===== src/rtl/ttpu_pkg.sv =====
// ttpu_pkg: shared types and sizing helpers for the image writer slice
package ttpu_pkg;
  typedef enum logic [1:0] {IDLE, LOAD, DRAIN, FINISH} writer_state_t;
  localparam int LANES = 2;
  localparam int ELEM_W = 16;
  typedef logic [LANES-1:0][ELEM_W-1:0] lane_vec_t;
  function automatic int addr_width(input int w, input int h);
    return $clog2(w * h);
  endfunction
endpackage


===== src/rtl/image_writer_raster_addr_gen.sv =====
// raster_addr_gen: row/col counters walking a window and producing its memory address
module raster_addr_gen #(
  parameter int IMAGE_WIDTH = 8,
  parameter int IMAGE_HEIGHT = 8,
  parameter int ADDR_WIDTH = 6,
  parameter int CW = $clog2(IMAGE_WIDTH + 1),
  parameter int RW = $clog2(IMAGE_HEIGHT + 1)
) (
  input  logic                  clk,
  input  logic                  reset,
  input  logic                  clr,
  input  logic                  adv,
  input  logic [ADDR_WIDTH-1:0] base,
  input  logic [CW-1:0]         width,
  output logic [ADDR_WIDTH-1:0] addr,
  output logic                  last_col
);
  logic [CW-1:0] col;
  logic [RW-1:0] row;
  assign last_col = col == width - CW'(1);
  // modulo-2^ADDR_WIDTH arithmetic gives the same result as full-width-then-truncate
  assign addr = base + ADDR_WIDTH'(row) * ADDR_WIDTH'(IMAGE_WIDTH) + ADDR_WIDTH'(col);
  always_ff @(posedge clk or negedge reset) begin
    if (!reset) begin
      col <= '0;
      row <= '0;
    end else if (clr) begin
      col <= '0;
      row <= '0;
    end else if (adv) begin
      col <= last_col ? '0 : col + CW'(1);
      row <= last_col ? row + RW'(1) : row;
    end
  end
endmodule


===== src/rtl/image_writer.sv =====
// image_writer: serializes multi-lane result beats into a raster window of the image memory
module image_writer
  import ttpu_pkg::*;
#(
  parameter int DATA_WIDTH = 16,
  parameter int IMAGE_WIDTH = 8,
  parameter int IMAGE_HEIGHT = 8,
  parameter int NUM_UNITS = 2,
  parameter int ADDR_WIDTH = addr_width(IMAGE_WIDTH, IMAGE_HEIGHT)
) (
  input  logic                                 clk,
  input  logic                                 reset,
  input  logic                                 start,
  input  logic [ADDR_WIDTH-1:0]                base_addr,
  input  logic [$clog2(IMAGE_WIDTH+1)-1:0]     out_width,
  input  logic [$clog2(IMAGE_HEIGHT+1)-1:0]    out_height,
  input  logic                                 in_valid,
  output logic                                 in_ready,
  input  logic [NUM_UNITS-1:0][DATA_WIDTH-1:0] in_data,
  output logic                                 wr_en,
  output logic [ADDR_WIDTH-1:0]                wr_addr,
  output logic [DATA_WIDTH-1:0]                wr_data,
  output logic                                 busy,
  output logic                                 done
);
  localparam int CW = $clog2(IMAGE_WIDTH + 1);
  localparam int MW = $clog2(IMAGE_WIDTH * IMAGE_HEIGHT + 1);
  localparam int LW = NUM_UNITS > 1 ? $clog2(NUM_UNITS) : 1;
  writer_state_t state, next;
  logic [NUM_UNITS-1:0][DATA_WIDTH-1:0] lanes;
  logic [LW-1:0] lane;
  logic [MW-1:0] remaining, job_size;
  logic [ADDR_WIDTH-1:0] base_q, addr;
  logic [CW-1:0] width_q;
  logic last_col, clr, drain;
  assign job_size = MW'(out_width) * MW'(out_height);
  assign clr = state == IDLE && start;
  assign drain = state == DRAIN;
  assign in_ready = state == LOAD;
  assign busy = state != IDLE;
  // the last write is still on the port during the first FINISH cycle, so done waits for it
  assign done = state == FINISH && !wr_en;
  raster_addr_gen #(
    .IMAGE_WIDTH(IMAGE_WIDTH),
    .IMAGE_HEIGHT(IMAGE_HEIGHT),
    .ADDR_WIDTH(ADDR_WIDTH)
  ) u_addr (
    .clk(clk),
    .reset(reset),
    .clr(clr),
    .adv(drain),
    .base(base_q),
    .width(width_q),
    .addr(addr),
    .last_col(last_col)
  );
  always_comb begin
    next = state;
    case (state)
      IDLE:    if (start) next = job_size == '0 ? FINISH : LOAD;
      LOAD:    if (in_valid) next = DRAIN;
      DRAIN:   next = remaining == MW'(1) ? FINISH : lane == LW'(NUM_UNITS - 1) ? LOAD : DRAIN;
      default: if (!wr_en) next = IDLE;
    endcase
  end
  always_ff @(posedge clk or negedge reset) begin
    if (!reset) begin
      state     <= IDLE;
      lanes     <= '0;
      lane      <= '0;
      remaining <= '0;
      base_q    <= '0;
      width_q   <= '0;
      wr_en     <= 1'b0;
      wr_addr   <= '0;
      wr_data   <= '0;
    end else begin
      state <= next;
      wr_en <= drain;
      if (clr) begin
        base_q    <= base_addr;
        width_q   <= out_width;
        remaining <= job_size;
      end
      if (state == LOAD && in_valid) begin
        lanes <= in_data;
        lane  <= '0;
      end
      if (drain) begin
        wr_addr   <= addr;
        wr_data   <= lanes[lane];
        lane      <= lane + LW'(1);
        remaining <= remaining - MW'(1);
      end
    end
  end
endmodule


===== config.mk =====
export PLATFORM = asap7
export DESIGN_NAME = image_writer
export DESIGN_NICKNAME = d
export VERILOG_FILES = /design/src/rtl/ttpu_pkg.sv /design/src/rtl/image_writer_raster_addr_gen.sv /design/src/rtl/image_writer.sv
export SDC_FILE = /design/constraint.sdc
export NUM_CORES = 1
export LEC_CHECK = 0
export BUFFER_PORTS_ARGS = -buffer_cell BUFx2_ASAP7_75t_R
export CORE_ASPECT_RATIO = 1.5
export CORE_MARGIN = 1
export CORE_UTILIZATION = 53
export CORNER = WC
export CTS_CLUSTER_DIAMETER = 40
export DETAILED_ROUTE_END_ITERATION = 8
export GPL_ROUTABILITY_DRIVEN = 0
export GPL_TIMING_DRIVEN = 0
export MAX_ROUTING_LAYER = M5
export PLACE_DENSITY = 0.79
export SKIP_CTS_REPAIR_TIMING = 1
export SLEW_MARGIN = 20
export SYNTH_ARGS = -nofsm -noshare
export SYNTH_HDL_FRONTEND = slang
export SYNTH_SLANG_ARGS = --single-unit

===== constraint.sdc =====
# times in ps, capacitances in fF
create_clock -name clk -period 698 [get_ports clk]
set_input_delay 139.6 -clock clk [delete_from_list [all_inputs] [get_ports clk]]
set_output_delay 139.6 -clock clk [all_outputs]
set_load 3 [all_outputs]

==> impl_metrics.toml, run 1 <==
[global_routing]
grt_pass1_vias = 4818
grt_pass1_wl_microns = 2190
track_usage_pct = 12.2
gr-total-overflow = 0
grt_max_degree = 33

[floorplan]
start_util_pct = 54.1
pin_count = 76
fp.dieW_microns = 11.3
die_area_sq_um = 181
rows = 51
core_area_sq_um = 128
die_h_microns = 16.0

[run_status]
status = "finished, final reports clean"

[sta]
post-route-min-period_ps = 669
max_freq_mhz = 1490
fin_crit_sh_pct = 95.9
final_max_slew_viol_count = 0
fin_ws_ps = 29.0
rsz0062_at_grt = "no"
hold_viol_final = 0
setup_violations = 0
worst_slew_pin_slew_ps = 115
fin_worst_skew_ps = 6.86
slew_headroom_pct = 64.1

[route]
drt_pre_antenna_iters = 4
post_drt_via_cell_ratio = 6.24
vias = 4833
drt_iter0_markers = 153
routed_wl_microns = 1340
antenna_left = 0
wire_per_inst_microns = 1.73
drc = 0

[power_and_ir_drop]
peakVddDrop_mv = 2.01
leakage_uw = 0.767
powerDensity_nw_per_um2 = 6670
p_total_uw = 559

[place]
detailed_place_hpwl_microns = 1070
place_ws_ps = -66.9
dpl_cell_area_sq_um = 81.8
numPortBuffers = 73
dp.cells = 758

[setup_path]
cp_data_arrival_time_ps = 731
path_cells = "BUFx2 -> AND2x2 -> XNOR2x2 -> XNOR2x2 -> FAx1 -> FAx1 -> XNOR2x2 -> XNOR2x2 -> XNOR2x2 -> NOR2x1 -> AO31x2"
crit_required_ps = 760
path_buf_inv = 1
cp-start-kind = "input port"
cp_common_cell = "XNOR2x2"
critPathTopFamily = "XOR/XNOR gates"
critPathKind = "in2reg"
crit_fanout = 10
worstSetupEndpointType = "register"
slowest_stage = "FAx1"
critPathMaxStageDelay_ps = 102

[layout]
fill_cells = 698
area_growth_pct = 21.2
final_area_sq_um = 83.8
finalCoreUtilization_pct = 65.5
instances_no_fill = 774
layout-drive-gt1-share_pct = 30.8
layout.nets = 723
antennaDiodeCount = 0

[clock_network]
clock_latency_ps = 93
clk_pin_slew_ps = 40
root_buffer = "BUFx4"
numCtsBuffers = 9
clock-sinks = 82
clock_path_buffers = 2
cts_tree = "built"
htreeDepth = 3

[synthesis]
synth_seq_cells = 82
ys_warn_count = 1
synth.distinct_cells = 37
synthTopCellsByArea = "DFFASRHQNx1, AO21x1, NOR2x1"
synth_top_area_share_pct = 44.9
yosysTopAreaCell = "DFFASRHQNx1"
syn_area_per_cell_sq_um = 0.138
ys_seq_area_share_pct = 44.9
synth_area_sq_um = 69.2
syn-instance-count = 500

[worst_hold_path]
hold_class = "in2async"

[run]
drv_cap = 0
## synthesized netlist by cell type
cell / count
FAx1: 6
TIEHIx1: 1
BUFx6f: 2
AO32x1: 3
AND4x1: 7
AOI21x1: 3
OA211x2: 22
DFFASRHQNx1: 82
OR3x1: 9
AND5x1: 1
AO21x1: 85
NOR3x1: 1
AND2x2: 19
NAND3x1: 2
OA21x2: 12
XOR2x2: 6
AOI22x1: 1
OA221x2: 1
AND3x1: 21
OR4x1: 2
OAI22x1: 1
AO221x1: 2
XNOR2x1: 2
OA22x2: 1
AO22x1: 3
OR2x4: 1
XNOR2x2: 13
MAJx2: 2
NOR2x1: 46
BUFx4f: 1
OAI21x1: 7
AO31x2: 2
OR5x1: 2
INVx1: 70
BUFx2: 26
NAND2x1: 27
OR2x2: 8
## power by group
| group | internal, uW | total, uW | switching [uW] |
|---|---|---|---|
| Clock | 31.5 | 71.8 | 40.3 |
| Combinational | 134 | 274 | 139 |
| Sequential | 177 | 214 | 36.2 |
| Total | 343 | 559 | 216 |
## metrics by stage
| stage | hold WS [ps] | setup TNS, ps |
|---|---|---|
| after floorplan | 102 | -8.72 |
| after global placement | 102 | -200 |
| after detailed placement | 102 | -201 |
| after CTS | 37.5 | 0 |
| after global routing | 32.4 | 0 |
| final | 38.6 | 0 |
## area by class of cell
type                    instances  area (sq um)  share of cell area (%)
repair buffers                 75          6.01                    7.17
tie cells                      82          3.59                    4.28
clock inverters                 5         0.744                   0.887
plain buffers                  29          2.30                    2.75
multi-input cells             318          32.7                    39.1
clock buffers                  11          1.33                    1.58
flip-flops and latches         82          31.1                    37.1
inverters                      70          3.06                    3.65
well taps                     102          2.97                    3.55
## metal layers
metal,track usage [%],vias to the layer above,wire length (microns)
M1,-,1888,-
M4,1.95,39,102
M2,19.7,2689,446
M7,-,-,0
M6,-,0,0
M5,3.09,0,51
M3,20.5,217,736
## sequential cells by signal, summed over array words and instances, names as in the netlist
signal	cells
wr_en	1
lanes	32
u_addr.row	3
width_q	4
wr_addr	6
wr_data	16
lane	1
base_q	6
u_addr.col	4
state	2
remaining	7
## cells in the final DEF (no fill, tap or decap), types with 3 or more instances in the layout
| master | count |
|---|---|
| AO22x1 | 3 |
| INVx1 | 70 |
| OAI21x1 | 7 |
| BUFx2 | 98 |
| AO21x1 | 85 |
| OR3x1 | 9 |
| FAx1 | 6 |
| DFFASRHQNx1 | 82 |
| OA21x2 | 12 |
| AND3x1 | 21 |
| OA211x2 | 22 |
| XNOR2x2 | 13 |
| AND2x2 | 18 |
| NOR2x1 | 46 |
| OR2x2 | 8 |
| AND4x1 | 7 |
| NAND2x1 | 27 |
| BUFx4 | 9 |
| AOI21x1 | 3 |
| AO32x1 | 3 |
| XOR2x2 | 6 |
| TIEHIx1 | 82 |
## logic make-up after synthesis
logic type,synth area share [%]
xor gates and xnor gates,4.91
adders and majority gates,2.15
buffers and inverters,7.76
other,0.0632
AOI/OAI and AO/OA,21.1
DFF,44.9
and+or+nand+nor,19.1
## worst paths after layout
path / cells past startpoint / endpoint / start / slack, ps
worst max-delay path: 11 / state[1] / out_width[1] / 29
worst min-delay path: 1 / wr_data[12] / reset / 39
worst max register to register: 11 / wr_addr[5] / u_addr.col[1] / 108
worst min register to register: 2 / wr_data[2] / wr_data[2] / 101
max in group asynchronous: 3 / width_q[1] / reset / 511
min in group clk: 2 / lanes[21] / in_data[21] / 68
(Power assumes the default switching activity.)
==> inputs of run 2 (changes only) <==
==> constraint.sdc (replaced) <==
# times in ps, capacitances in fF
create_clock -name clk -period 698 [get_ports clk]
set_input_delay 104.7 -clock clk [delete_from_list [all_inputs] [get_ports clk]]
set_output_delay 104.7 -clock clk [all_outputs]
set_load 3 [all_outputs]
==> impl_metrics.toml, run 2 (synthesized netlist as in run 1, its figures left out) <==
[global_routing]
gr-total-overflow = 0
grt_pass1_vias = 4818
track_usage_pct = 12.5
grt_pass1_wl_microns = 2260
grt_max_degree = 26

[sta]
fin_worst_skew_ps = 6.55
worst_slew_pin_slew_ps = 121
fin_ws_ps = 53.0
max_freq_mhz = 1550
setup_violations = 0
hold_viol_final = 0
hold_ws_ps = 26.2
timing.setup.tns_ps = 0
slew_headroom_pct = 62.0
final_max_slew_viol_count = 0
post-route-min-period_ps = 645
fin_crit_sh_pct = 92.4
rsz0062_at_grt = "no"

[power_and_ir_drop]
combPwrFrac_pct = 49.9
p_int_uw = 335
powerDensity_nw_per_um2 = 6580
peakVddDrop_mv = 2.10
leakage_uw = 0.763
power_frac_clock_pct = 11.3
p_sw_uw = 215
power.share.sequential_pct = 38.8
p_total_uw = 551
swShare_pct = 39.0

[setup_path]
crit_required_ps = 760
critPathKind = "in2reg"
cp_common_cell = "XNOR2x2"
cp.depth = 11
slowest_stage = "FAx1"
cp-start-kind = "input port"
crit_fanout = 10
path_buf_inv = 1
worstSetupEndpointType = "register"
path_cells = "BUFx2 -> AND2x2 -> XNOR2x2 -> XNOR2x2 -> FAx1 -> FAx1 -> XNOR2x2 -> XNOR2x2 -> XNOR2x2 -> NOR2x1 -> AO31x2"
critPathTopFamily = "XOR/XNOR gates"
critPathMaxStageDelay_ps = 109
reg2reg_depth = 11
cp_data_arrival_time_ps = 707

[layout]
top_regs = "lanes (32), wr_data (16), remaining (7)"
layout-drive-gt1-share_pct = 31.0
multi_input_comb_area_sq_um = 32.7
layout.nets = 725
regMostFlops = "lanes"
fill_cells = 671
instances_no_fill = 776
antennaDiodeCount = 0
seqCellArea_sq_um = 31.1
mostFrequentLayoutCells = "BUFx2, AO21x1, DFFASRHQNx1, TIEHIx1, INVx1"
largest_reg_flops = 32
area_growth_pct = 21.0
mostFrequentLayoutCell = "BUFx2"

[place]
dp.cells = 759
numPortBuffers = 73
place_ws_ps = -39.6
detailed_place_hpwl_microns = 1090

[clock_network]
cts_tree = "built"
clock-sinks = 82
numCtsBuffers = 9
clock_latency_ps = 93
htreeDepth = 3
clk_pin_slew_ps = 39
clock_path_buffers = 2
root_buffer = "BUFx4"

[route]
antenna_left = 0
drc = 0
routed_wl_microns = 1370
vias = 4884
wire_per_inst_microns = 1.77
drt_pre_antenna_iters = 3
drt_iter0_markers = 156
post_drt_via_cell_ratio = 6.29

[floorplan]
core_area_sq_um = 128
die_area_sq_um = 181
pin_count = 76
fp.dieW_microns = 11.3
die_h_microns = 16.0
rows = 51
start_util_pct = 54.1

[run_status]
status = "finished, final reports clean"

[worst_hold_path]
hold_class = "in2async"

[run]
drv_cap = 0
run 2: final cells by class:
cell class / count / area share, %
multi-input combinational: 318 / 39.0
sequential: 82 / 37.1
timing repair buffer: 77 / 7.51
tie: 82 / 4.28
inverter: 70 / 3.66
tap: 102 / 3.55
buffer: 29 / 2.75
clock buffer: 11 / 1.27
clock inverter: 5 / 0.801
run 2: power groups by stage:
stage | clock (uW) | combinational [uW] | sequential [uW]
6_report | 62.3 | 275 | 214
5_1_grt | 66.0 | 289 | 217
4_1_cts | 62.8 | 275 | 214
3_5_place_dp | 0 | 274 | 217
3_3_place_gp | 0 | 268 | 216
2_1_floorplan | 0 | 224 | 212
run 2: path summary, 6_finish.rpt:
check                               from           to  slack [ps]
max in group asynchronous          reset    base_q[4]         544
min                                reset  wr_data[12]          26
max reg2reg                u_addr.col[1]   wr_addr[5]         112
max                         out_width[1]     state[1]          53
min in group clk             in_data[20]    lanes[20]          35
min reg2reg                   wr_data[9]   wr_data[9]         101
run 2: per-layer routing:
layer | vias up | routed length [microns] | GRT usage, %
M1 | 1892 | - | -
M2 | 2672 | 423 | 20.4
M3 | 267 | 767 | 21.0
M4 | 53 | 127 | 1.79
M5 | 0 | 55 | 3.47
M6 | 0 | 0 | -
M7 | - | 0 | -
run 2: through the flow:
| step | area [sq um] | utilization (%) |
|---|---|---|
| after floorplan | 72.7 | - |
| after global placement | 81.0 | 63.3 |
| after detailed placement | 81.9 | 64.0 |
| after CTS | 83.6 | 65.4 |
| after global routing | 83.7 | 65.5 |
| final | 83.7 | 65.5 |
==> inputs of run 3 (changes only) <==
Settings changed: BUFFER_PORTS_ARGS -buffer_cell BUFx2_ASAP7_75t_R to -buffer_cell BUFx4_ASAP7_75t_R.
==> impl_metrics.toml, run 3 (synthesized netlist as in run 1, its figures left out) <==
[sta]
timing.setup.tns_ps = 0
hold_viol_final = 0
hold_ws_ps = 15.8
fin_worst_skew_ps = 6.32
final_max_slew_viol_count = 0
worst_slew_pin_slew_ps = 119
max_freq_mhz = 1550
slew_headroom_pct = 62.7
setup_violations = 0
post-route-min-period_ps = 643
rsz0062_at_grt = "no"
fin_crit_sh_pct = 92.1

[layout]
mostFrequentLayoutCells = "AO21x1, DFFASRHQNx1, TIEHIx1"
largest_reg_flops = 32
layout.nets = 723
area_growth_pct = 23.6
top_regs = "lanes (32), wr_data (16), remaining (7)"
mostFrequentLayoutCell = "AO21x1"
regMostFlops = "lanes"
instances_no_fill = 773
layout-drive-gt1-share_pct = 30.7
antennaDiodeCount = 0

[setup_path]
crit_required_ps = 760
critPathKind = "in2reg"
crit_fanout = 10
worstSetupEndpointType = "register"
cp-start-kind = "input port"
cp_data_arrival_time_ps = 705

[global_routing]
gr-total-overflow = 0
grt_pass1_wl_microns = 2270
track_usage_pct = 12.6
grt_pass1_vias = 4838
grt_max_degree = 83

[route]
drt_iter0_markers = 181
routed_wl_microns = 1380
post_drt_via_cell_ratio = 6.32
antenna_left = 0
drt_pre_antenna_iters = 4
wl_m4_microns = 130
wl_m2_microns = 439
drc = 0
wl_m3_microns = 760
wire_per_inst_microns = 1.78
vias = 4886

[floorplan]
rows = 51
fp.dieW_microns = 11.3
start_util_pct = 54.1
core_area_sq_um = 128
die_h_microns = 16.0
pin_count = 76
die_area_sq_um = 181

[power_and_ir_drop]
leakage_uw = 0.821
p_int_uw = 356
p_total_uw = 570
peakVddDrop_mv = 2.08
powerDensity_nw_per_um2 = 6660
p_sw_uw = 213
power.share.sequential_pct = 37.7
swShare_pct = 37.4
combPwrFrac_pct = 50.3
power_frac_clock_pct = 12.0

[place]
dp.cells = 756
detailed_place_hpwl_microns = 1060
numPortBuffers = 73

[run_status]
status = "finished, final reports clean"

[clock_network]
cts_tree = "built"
clk_pin_slew_ps = 36
clock_path_buffers = 2
numCtsBuffers = 9
root_buffer = "BUFx4"
clock_latency_ps = 93
htreeDepth = 3
clock-sinks = 82

[worst_hold_path]
hold_class = "in2async"

[run]
drv_cap = 0
## run 3: worst paths after layout
kind	from	endpoint	slack, ps	cells past startpoint
max in group asynchronous	reset	base_q[5]	539	3
hold / removal	reset	wr_data[12]	16	1
min in group clk	in_data[19]	lanes[19]	49	2
hold reg to reg	wr_data[14]	wr_data[14]	102	2
setup reg to reg	u_addr.col[1]	wr_addr[5]	108	11
setup / recovery	out_width[1]	state[1]	55	11
## run 3: metal layers
metal,global-route usage [%],vias to the layer above,share of wire [%]
M1,-,1888,-
M2,20.1,2666,32
M3,21.3,290,55
M4,2.32,42,9.4
M5,3.07,0,3.5
M6,-,0,0
M7,-,-,0
## run 3: cell type report
cell class,count,area [sq um]
buffer,29,2.30
clock buffer,12,1.47
clock inverter,3,0.262
fill,690,42.4
inverter,70,3.06
multi-input combinational,318,32.7
sequential,82,31.1
tap,102,2.97
tie,82,3.59
timing repair buffer,75,8.11
## run 3: worst max-delay path: stages
cell and delay [ps]:
BUFx4 44, AND2x2 42, XNOR2x2 46, XNOR2x2 57
FAx1 107, FAx1 80, XNOR2x2 71, XNOR2x2 44
XNOR2x2 55, NOR2x1 20, AO31x2 32
## run 3: through the flow
stage	worst slack [ps]	util, %	area [sq um]
after detailed placement	-39.0	65.0	83.2
after global routing	41.7	66.9	85.5
after floorplan	18.0	-	72.7
after global placement	-38.7	65.0	83.1
final	54.8	66.9	85.5
after CTS	57.1	66.4	84.9
## run 3: power groups by stage
stage          Sequential (uW)  Combinational (uW)  Clock (uW)
2_1_floorplan              212                 224           0
3_3_place_gp               216                 280           0
3_5_place_dp               218                 284           0
4_1_cts                    215                 286        69.2
5_1_grt                    218                 301        72.0
6_report                   215                 286        68.4
